--- src/rtl/stream_demux_pkg.sv ---
// Shared types and helpers for the registered 1-to-N stream demultiplexer.
package stream_demux_pkg;

    typedef enum logic [1:0] {
        ModeUnicast,
        ModeBroadcast,
        ModeDrop
    } route_mode_e;

    // Widest drop counter supported; narrower counters truncate this.
    localparam logic [63:0] DROP_SAT = '1;

    function automatic int unsigned slice_lo(input int unsigned ch, input int unsigned width);
        return ch * width;
    endfunction

endpackage

--- src/rtl/demux_channel_reg.sv ---
// One-entry holding register for a single demux output channel.
module demux_channel_reg #(
    parameter int unsigned DATA_WIDTH = 8
) (
    input  logic                  clk,
    input  logic                  rst_n,
    input  logic                  load_i,
    input  logic [DATA_WIDTH-1:0] data_i,
    input  logic                  out_ready_i,
    output logic                  out_valid_o,
    output logic [DATA_WIDTH-1:0] data_o,
    output logic                  free_o
);

    logic                  valid_q, valid_d;
    logic [DATA_WIDTH-1:0] data_q, data_d;

    always_comb begin
        valid_d = valid_q;
        data_d  = data_q;
        if (load_i) begin
            valid_d = 1'b1;
            data_d  = data_i;
        end else if (valid_q && out_ready_i) begin
            // Clear on drain so idle lines never show stale data.
            valid_d = 1'b0;
            data_d  = '0;
        end
    end

    always_ff @(posedge clk or negedge rst_n) begin
        if (!rst_n) begin
            valid_q <= 1'b0;
            data_q  <= '0;
        end else begin
            valid_q <= valid_d;
            data_q  <= data_d;
        end
    end

    assign out_valid_o = valid_q;
    assign data_o      = data_q;
    assign free_o      = !valid_q || out_ready_i;

endmodule

--- src/rtl/stream_demux_1_to_n.sv ---
// Registered 1-to-N valid/ready demultiplexer with broadcast and out-of-range drop counting.
module stream_demux_1_to_n
    import stream_demux_pkg::*;
#(
    parameter int unsigned DATA_WIDTH     = 8,
    parameter int unsigned NUM_CHANNELS   = 4,
    parameter int unsigned SEL_WIDTH      = $clog2(NUM_CHANNELS),
    parameter int unsigned DROP_CNT_WIDTH = 16
) (
    input  logic                               clk,
    input  logic                               rst_n,
    input  logic                               in_valid,
    output logic                               in_ready,
    input  logic [DATA_WIDTH-1:0]              in_data,
    input  logic [SEL_WIDTH-1:0]               select_lines,
    input  logic                               broadcast,
    output logic [NUM_CHANNELS-1:0]            out_valid,
    input  logic [NUM_CHANNELS-1:0]            out_ready,
    output logic [NUM_CHANNELS*DATA_WIDTH-1:0] output_lines,
    output logic                               drop_err,
    output logic [DROP_CNT_WIDTH-1:0]          drop_count
);

    localparam logic [DROP_CNT_WIDTH-1:0] DropSat = DROP_CNT_WIDTH'(DROP_SAT);

    logic [NUM_CHANNELS-1:0]   sel_hit;
    logic [NUM_CHANNELS-1:0]   free;
    logic [NUM_CHANNELS-1:0]   load;
    route_mode_e               mode;
    logic                      accept;
    logic                      drop;
    logic                      drop_err_q;
    logic [DROP_CNT_WIDTH-1:0] drop_count_q, drop_count_d;

    // Decoding by compare keeps non-power-of-two channel counts safe.
    always_comb begin
        sel_hit = '0;
        for (int unsigned i = 0; i < NUM_CHANNELS; i++) begin
            sel_hit[i] = (32'(select_lines) == i);
        end
    end

    always_comb begin
        if (broadcast) begin
            mode = ModeBroadcast;
        end else if (|sel_hit) begin
            mode = ModeUnicast;
        end else begin
            mode = ModeDrop;
        end
    end

    always_comb begin
        in_ready = 1'b0;
        unique case (mode)
            ModeBroadcast: in_ready = &free;
            ModeUnicast:   in_ready = |(sel_hit & free);
            ModeDrop:      in_ready = 1'b1;
            default:       in_ready = 1'b0;
        endcase
    end

    assign accept = in_valid && in_ready;
    assign drop   = accept && (mode == ModeDrop);

    always_comb begin
        load = '0;
        if (accept) begin
            load = (mode == ModeBroadcast) ? '1 : sel_hit;
        end
    end

    always_comb begin
        drop_count_d = drop_count_q;
        if (drop && (drop_count_q != DropSat)) begin
            drop_count_d = drop_count_q + DROP_CNT_WIDTH'(1);
        end
    end

    always_ff @(posedge clk or negedge rst_n) begin
        if (!rst_n) begin
            drop_err_q   <= 1'b0;
            drop_count_q <= '0;
        end else begin
            drop_err_q   <= drop;
            drop_count_q <= drop_count_d;
        end
    end

    assign drop_err   = drop_err_q;
    assign drop_count = drop_count_q;

    for (genvar g = 0; g < NUM_CHANNELS; g++) begin : g_chan
        localparam int unsigned Lo = slice_lo(g, DATA_WIDTH);

        demux_channel_reg #(
            .DATA_WIDTH(DATA_WIDTH)
        ) u_chan (
            .clk        (clk),
            .rst_n      (rst_n),
            .load_i     (load[g]),
            .data_i     (in_data),
            .out_ready_i(out_ready[g]),
            .out_valid_o(out_valid[g]),
            .data_o     (output_lines[Lo +: DATA_WIDTH]),
            .free_o     (free[g])
        );
    end

endmodule

--- config.mk ---
export PLATFORM = ihp-sg13g2
export DESIGN_NAME = stream_demux_1_to_n
export DESIGN_NICKNAME = d
export VERILOG_FILES = /design/src/rtl/stream_demux_pkg.sv /design/src/rtl/demux_channel_reg.sv /design/src/rtl/stream_demux_1_to_n.sv
export SDC_FILE = /design/constraint.sdc
export NUM_CORES = 1
export LEC_CHECK = 0
export BUFFER_PORTS_ARGS = -buffer_cell sg13g2_buf_2
export CORE_AREA = 18 18 98 116
export CTS_CLUSTER_SIZE = 5
export DETAILED_ROUTE_END_ITERATION = 8
export DIE_AREA = 0 0 116 134
export GPL_TIMING_DRIVEN = 0
export PLACE_DENSITY = 0.75
export SETUP_SLACK_MARGIN = 0.2
export SLEW_MARGIN = 5
export SYNTH_ARGS = -nofsm -noshare
export SYNTH_HDL_FRONTEND = slang
export SYNTH_SLANG_ARGS = --single-unit
--- constraint.sdc ---
create_clock -name clk -period 1.1 [get_ports clk]
set_input_delay 0.11 -clock clk [delete_from_list [all_inputs] [get_ports clk]]
set_output_delay 0.11 -clock clk [all_outputs]
set_load 0.005 [all_outputs]
== Word level (Yosys, flattened, before mapping) ==
Cells that the tools add are included.

* Flip-flop bits (word level): 53
* Latch bits: 0
* Bits in writable memories: 0
* ROM bits: 0
* Bits of input ports: 18
* Logic and storage cells: 63
* Memories: 0

* Add/sub/neg operators: 1
* $mul: 0
* Div/mod/pow operators: 0
* $lt $le $gt $ge: 0
* Eq/ne operators: 6
* Shift operators: 0
* Muxes and demuxes: 21
* Bitwise logic cells: 1
* Reduce and logical (&&, ||, !) cells: 24

{| class="wikitable"
|+ Operators by type and width
! kind !! number
|-
| 8-bit two-way mux || 8
|-
| 16-bit by 1-bit adder with 16-bit output, second input constant || 1
|-
| 16-bit != test, second input constant || 1
|-
| 1-bit two-way mux || 8
|-
| 4-bit two-way mux || 2
|-
| 2-bit nonzero test || 4
|-
| 4-bit OR reduction || 2
|-
| 1-bit logical AND || 7
|-
| 2-bit equality test, second input constant || 3
|-
| 4-bit bitwise AND || 1
|-
| 2-bit by 1-bit equality test with 1-bit output, second input constant || 2
|-
| 1-bit zero test || 4
|-
| 2-bit zero test || 2
|-
| 1-bit logical OR || 4
|-
| 2-bit two-way mux || 2
|-
| 4-bit AND reduction || 1
|-
| 1-bit one-hot mux with 3 select lines || 1
|}

== Longest topological paths before layout ==
* Depth in word-level cells: 9
* Mapped depth: 6
* Gate-level depth less buffers: 5

== Hierarchy ==
From an unflattened synthesis, not the netlist that was laid out.

* Cells, all modules: 192
* Area total of the unflattened synthesis: 3193.3 um2

{| class="wikitable"
|+ By module, submodules not included
! module !! instances !! cells an instance !! area an instance (um2) !! seq. area each (um2)
|-
| demux_channel_reg || 4 || 38 || 709.4 || 440.9
|-
| stream_demux_1_to_n || 1 || 40 || 355.5 || 0.0
|}

== Worst setup path after synthesis ==
Ideal clock, no wire load.

* Path type: register -> register
* Start point: register g_chan[3].u_chan.valid_q
* End point: register g_chan[2].u_chan.data_q[0]
* Arrival: 0.994 ns
* Path slack: -0.017 ns
* Stages on the path, launching flop included: 6
* Cell sequence: dfrbpq_1 -> nand2b_2 -> or2_1 -> o21ai_1 -> nor4_2 -> mux2_1

* Cells in the longest elaborated chain, start to end: 8

{| class="wikitable"
|+ RTL lines
! element !! line !! source
|-
| start, declared || demux_channel_reg.sv:15 || <nowiki>logic valid_q, valid_d;</nowiki>
|-
| start signal, assigned || demux_channel_reg.sv:36 || <nowiki>valid_q <= valid_d;</nowiki>
|-
| 1-bit zero test (*) || demux_channel_reg.sv:43 || <nowiki>assign free_o = !valid_q || out_ready_i;</nowiki>
|-
| 1-bit logical OR (*) || demux_channel_reg.sv:43 ||
|-
| 4-bit bitwise AND || stream_demux_1_to_n.sv:57 || <nowiki>ModeUnicast: in_ready = |(sel_hit & free);</nowiki>
|-
| 4-bit OR reduction || stream_demux_1_to_n.sv:57 ||
|-
| 1-bit one-hot mux with 3 select lines (*) || stream_demux_1_to_n.sv:55 || <nowiki>unique case (mode)</nowiki>
|-
| 1-bit logical AND (*) || stream_demux_1_to_n.sv:63 || <nowiki>assign accept = in_valid && in_ready;</nowiki>
|-
| 4-bit two-way mux (*) || stream_demux_1_to_n.sv:68 || <nowiki>if (accept) begin</nowiki>
|-
| 8-bit two-way mux / 2-bit nonzero test (equally long branches) || - ||
|-
| end signal, assigned || demux_channel_reg.sv:37 || <nowiki>data_q <= data_d;</nowiki>
|-
| end, declared || demux_channel_reg.sv:16 || <nowiki>logic [DATA_WIDTH-1:0] data_q, data_d;</nowiki>
|}

Every way passes the cells marked *; elsewhere a longest branch is shown, timed or not.
A chain may end at the register's enable or synchronous reset.

== Final worst setup path ==
* Start point: register g_chan[0].u_chan.valid_q
* End point: register g_chan[2].u_chan.data_q[7]

* Cells in the longest elaborated chain, start to end: 8

{| class="wikitable"
|+ RTL lines
! element !! line
|-
| start, declared || demux_channel_reg.sv:15
|-
| start signal, assigned || demux_channel_reg.sv:36
|-
| 1-bit zero test (*) || demux_channel_reg.sv:43
|-
| 1-bit logical OR (*) || demux_channel_reg.sv:43
|-
| 4-bit bitwise AND || stream_demux_1_to_n.sv:57
|-
| 4-bit OR reduction || stream_demux_1_to_n.sv:57
|-
| 1-bit one-hot mux with 3 select lines (*) || stream_demux_1_to_n.sv:55
|-
| 1-bit logical AND (*) || stream_demux_1_to_n.sv:63
|-
| 4-bit two-way mux (*) || stream_demux_1_to_n.sv:68
|-
| 8-bit two-way mux / 2-bit nonzero test (equally long branches) || -
|}

Marks and branches as above.

==> results.md <==
- Placed Area: 3860 sq um
- Synthesized flop and latch total: 36
- Count leader, synth: dfrbpq_1
- Fmax: 0.938 GHz
- Relative slew slack: 0.906
- Synth top area cells: dfrbpq_1 (56%), mux2_1 (9.7%), nand2_1 (6.7%)
- Cell Pwr Density: 905 nW/um^2
- Max Root-Sink Buffers: 2
- Nets: 306
- Initial Util: 0.420
- Area delta synth->final: 36.1%
- Worst Path Arrival: 1170 ps
- CP required: 1200 ps
- Placement Setup Slack: -379 ps
- Hpwl dp: 5450 microns
- Pleak: 224 nW
- Yosys top cell area share: 0.557
- Critical path buffers and inverters: 2
- Max-fanout violation count: 0
- Worst hold path type: in -> reg
- Worst skew pair latency: 220 ps
- Die area: 15500 sq um
- Prevailing post-synth register cell: dfrbpq_1
- Rows: 25
- Gp weighted congestion: 0.541
- Vias per cell: 5.18
- CP peak stage delay: 190 ps
- VDD IR max: 4200 uV
- Post-layout worst setup margin: 34.1 ps
- Tot GR Track Use: 0.0647
- # setup viols final: 0
- Antenna Cells: 0
- I/O Buffers: 54
- Post-Syn Instances: 182
- Ys Warns: 1
- Tap cells: 0
- TNS Setup: 0 ps
- CTS tree: done
- Core area: 7530 sq um
- Share of layout cells above drive strength 1: 0.334
- RSZ-0062 raised after global routing: true
- Skew final: 3.50 ps
- Worst setup path class: reg -> reg
- DRT iter0 DRCs: 77
- Remaining Overflow, GRT: 0
- Delay-heaviest family, CP: buffers and inverters
- I/O pin cnt: 72
- Post-DR wirelength/cell: 24.8 microns
- Status: finished, final reports clean
- Final period util: 0.969
- Largest net degree at the start of global routing: 9
- Design Area, Final: 4310 sq um
- Final ANT Viol Nets: 0
- Die width: 116 microns
- Post-Route WL: 7210 microns
- CP Capture Type: flop
- DR vias: 1503
- Initial antenna violation count: 0
- First-pass GRT wire length: 10600 microns
- Syn_area_per_cell: 17.4 sq um
- TritonCTS buffer count: 9
- Dominant cell type by area after synthesis: dfrbpq_1
- Crit-path slowest cell: dfrbpq_2
- Worst-path clk slew: 40 ps
- Crit start category: flop
- CP Max Fanout: 8
- Htree depth: 3
- Die Y: 134 microns
- Final Power: 3.90 mW
- Cell area after synthesis: 3160 sq um
- Slew Viols, Final: 0
- Layout Cells excl Fill: 290
- Top cells by count, synth: dfrbpq_1 (36), nand2_1 (29), buf_1 (23)
- DP Cell Count: 261
- Vias in the first global route: 1587
- Max Cap Viol: 0
- Worst-Margin Slew: 235 ps
- Cell Chain, Critical Path: nand2b_1, a22oi_1, buf_1, nor4_2, buf_8, mux2_1
- Clock sinks: 36
- Unique cell type count in the Yosys netlist: 21
- Number of hold buffers added after cts: 0
- Sequential fraction of the synthesis area: 0.557
- Residual DRC: 0
- Clock root buffer: buf_4
- First drt pass iteration count: 4
- Filler cells: 444
- Min Clock Period, post-route: 1070 ps
- Final hold viol count: 0
layer usage:
metal / wire (microns) / share of wire / global-route usage
Metal2: 3810 / 0.53 / 0.164
Metal3: 3260 / 0.45 / 0.102
Metal4: 137 / 0.019 / 0.00125
Metal5: 0 / 0 / 0
sequential cells by signal, indices dropped and copies added, names as in the netlist:
register                   cells
g_chan.u_chan.out_valid_o      4
g_chan.u_chan.data_o          32
through the flow:
| stage | hold slack (ps) | utilization |
|---|---|---|
| after floorplan | 203 | - |
| after global placement | 285 | 0.504 |
| after detailed placement | 291 | 0.513 |
| after CTS | 66.5 | 0.558 |
| after global routing | 64.5 | 0.572 |
| final | 79.8 | 0.572 |
worst paths after layout:
| kind | from | end | slack [ps] | depth (start not counted) |
|---|---|---|---|---|
| worst max-delay path | g_chan[0].u_chan.out_valid_o$_DFFE_PN0P_ | g_chan[2].u_chan.data_o[7]$_DFFE_PN0P_ | 30 | 6 |
| worst min-delay path | in_data[2] | g_chan[1].u_chan.data_o[2]$_DFFE_PN0P_ | 80 | 3 |
| worst max register to register | g_chan[0].u_chan.out_valid_o$_DFFE_PN0P_ | g_chan[2].u_chan.data_o[7]$_DFFE_PN0P_ | 30 | 6 |
| worst min register to register | g_chan[3].u_chan.data_o[3]$_DFFE_PN0P_ | g_chan[3].u_chan.data_o[3]$_DFFE_PN0P_ | 300 | 2 |
| max in group asynchronous | rst_n | g_chan[2].u_chan.data_o[4]$_DFFE_PN0P_ | 330 | 4 |
| min in group asynchronous | rst_n | g_chan[2].u_chan.data_o[6]$_DFFE_PN0P_ | 220 | 2 |
repair_timing:
action	4_1_cts	5_1_grt
setup buffers	9	7
gates resized for setup	25	8
setup endpoints to repair	36	37
pin swaps	12	5
tightest hold or removal path, cell delays in order:
cell and delay [ps]:
buf_2 90, nand2_2 40, o21ai_1 30
layout by cell type, fill, tap and decap left out, drive strengths merged:
cell type  synthesis  routed
nand2b             6       6
nor2b              4       4
and2              17      17
mux2              17      17
dfrbpq            36      36
or2                4       4
nor4               2       2
a22oi              1       1
tielo              1      17
a221oi             1       1
nand2             29      29
nor2               2       2
a21oi              4       4
inv               12      16
nor3               1       1
nand3              3       3
buf               24     112
o21ai             18      18
cells by family (layout without fill, tap and decap cells):
kind of cell,count (synthesis),count (layout),share of synthesized area
buffers and inverters,36,128,0.0808
and+or+nand+nor,68,68,0.189
other,1,17,0.00229
AOI/OAI and AO/OA,24,24,0.0728
DFF,36,36,0.557
muxes,17,17,0.0975
power by group:
group | switching [mW] | internal [mW]
clock | 0.303 | 0.310
combinational | 0.405 | 0.543
sequential | 0.102 | 2.23
cell type report:
type / count / area [sq um] / area share
Buffer: 24 / 209 / 0.0485
Clock buffer: 9 / 131 / 0.0303
Clock inverter: 4 / 21.8 / 0.00506
Inverter: 12 / 78.0 / 0.0181
Multi-Input combinational cell: 109 / 1190 / 0.277
Sequential cell: 36 / 1770 / 0.410
Tie cell: 17 / 123 / 0.0287
Timing Repair Buffer: 79 / 784 / 0.182
(Power assumes the default switching activity.)
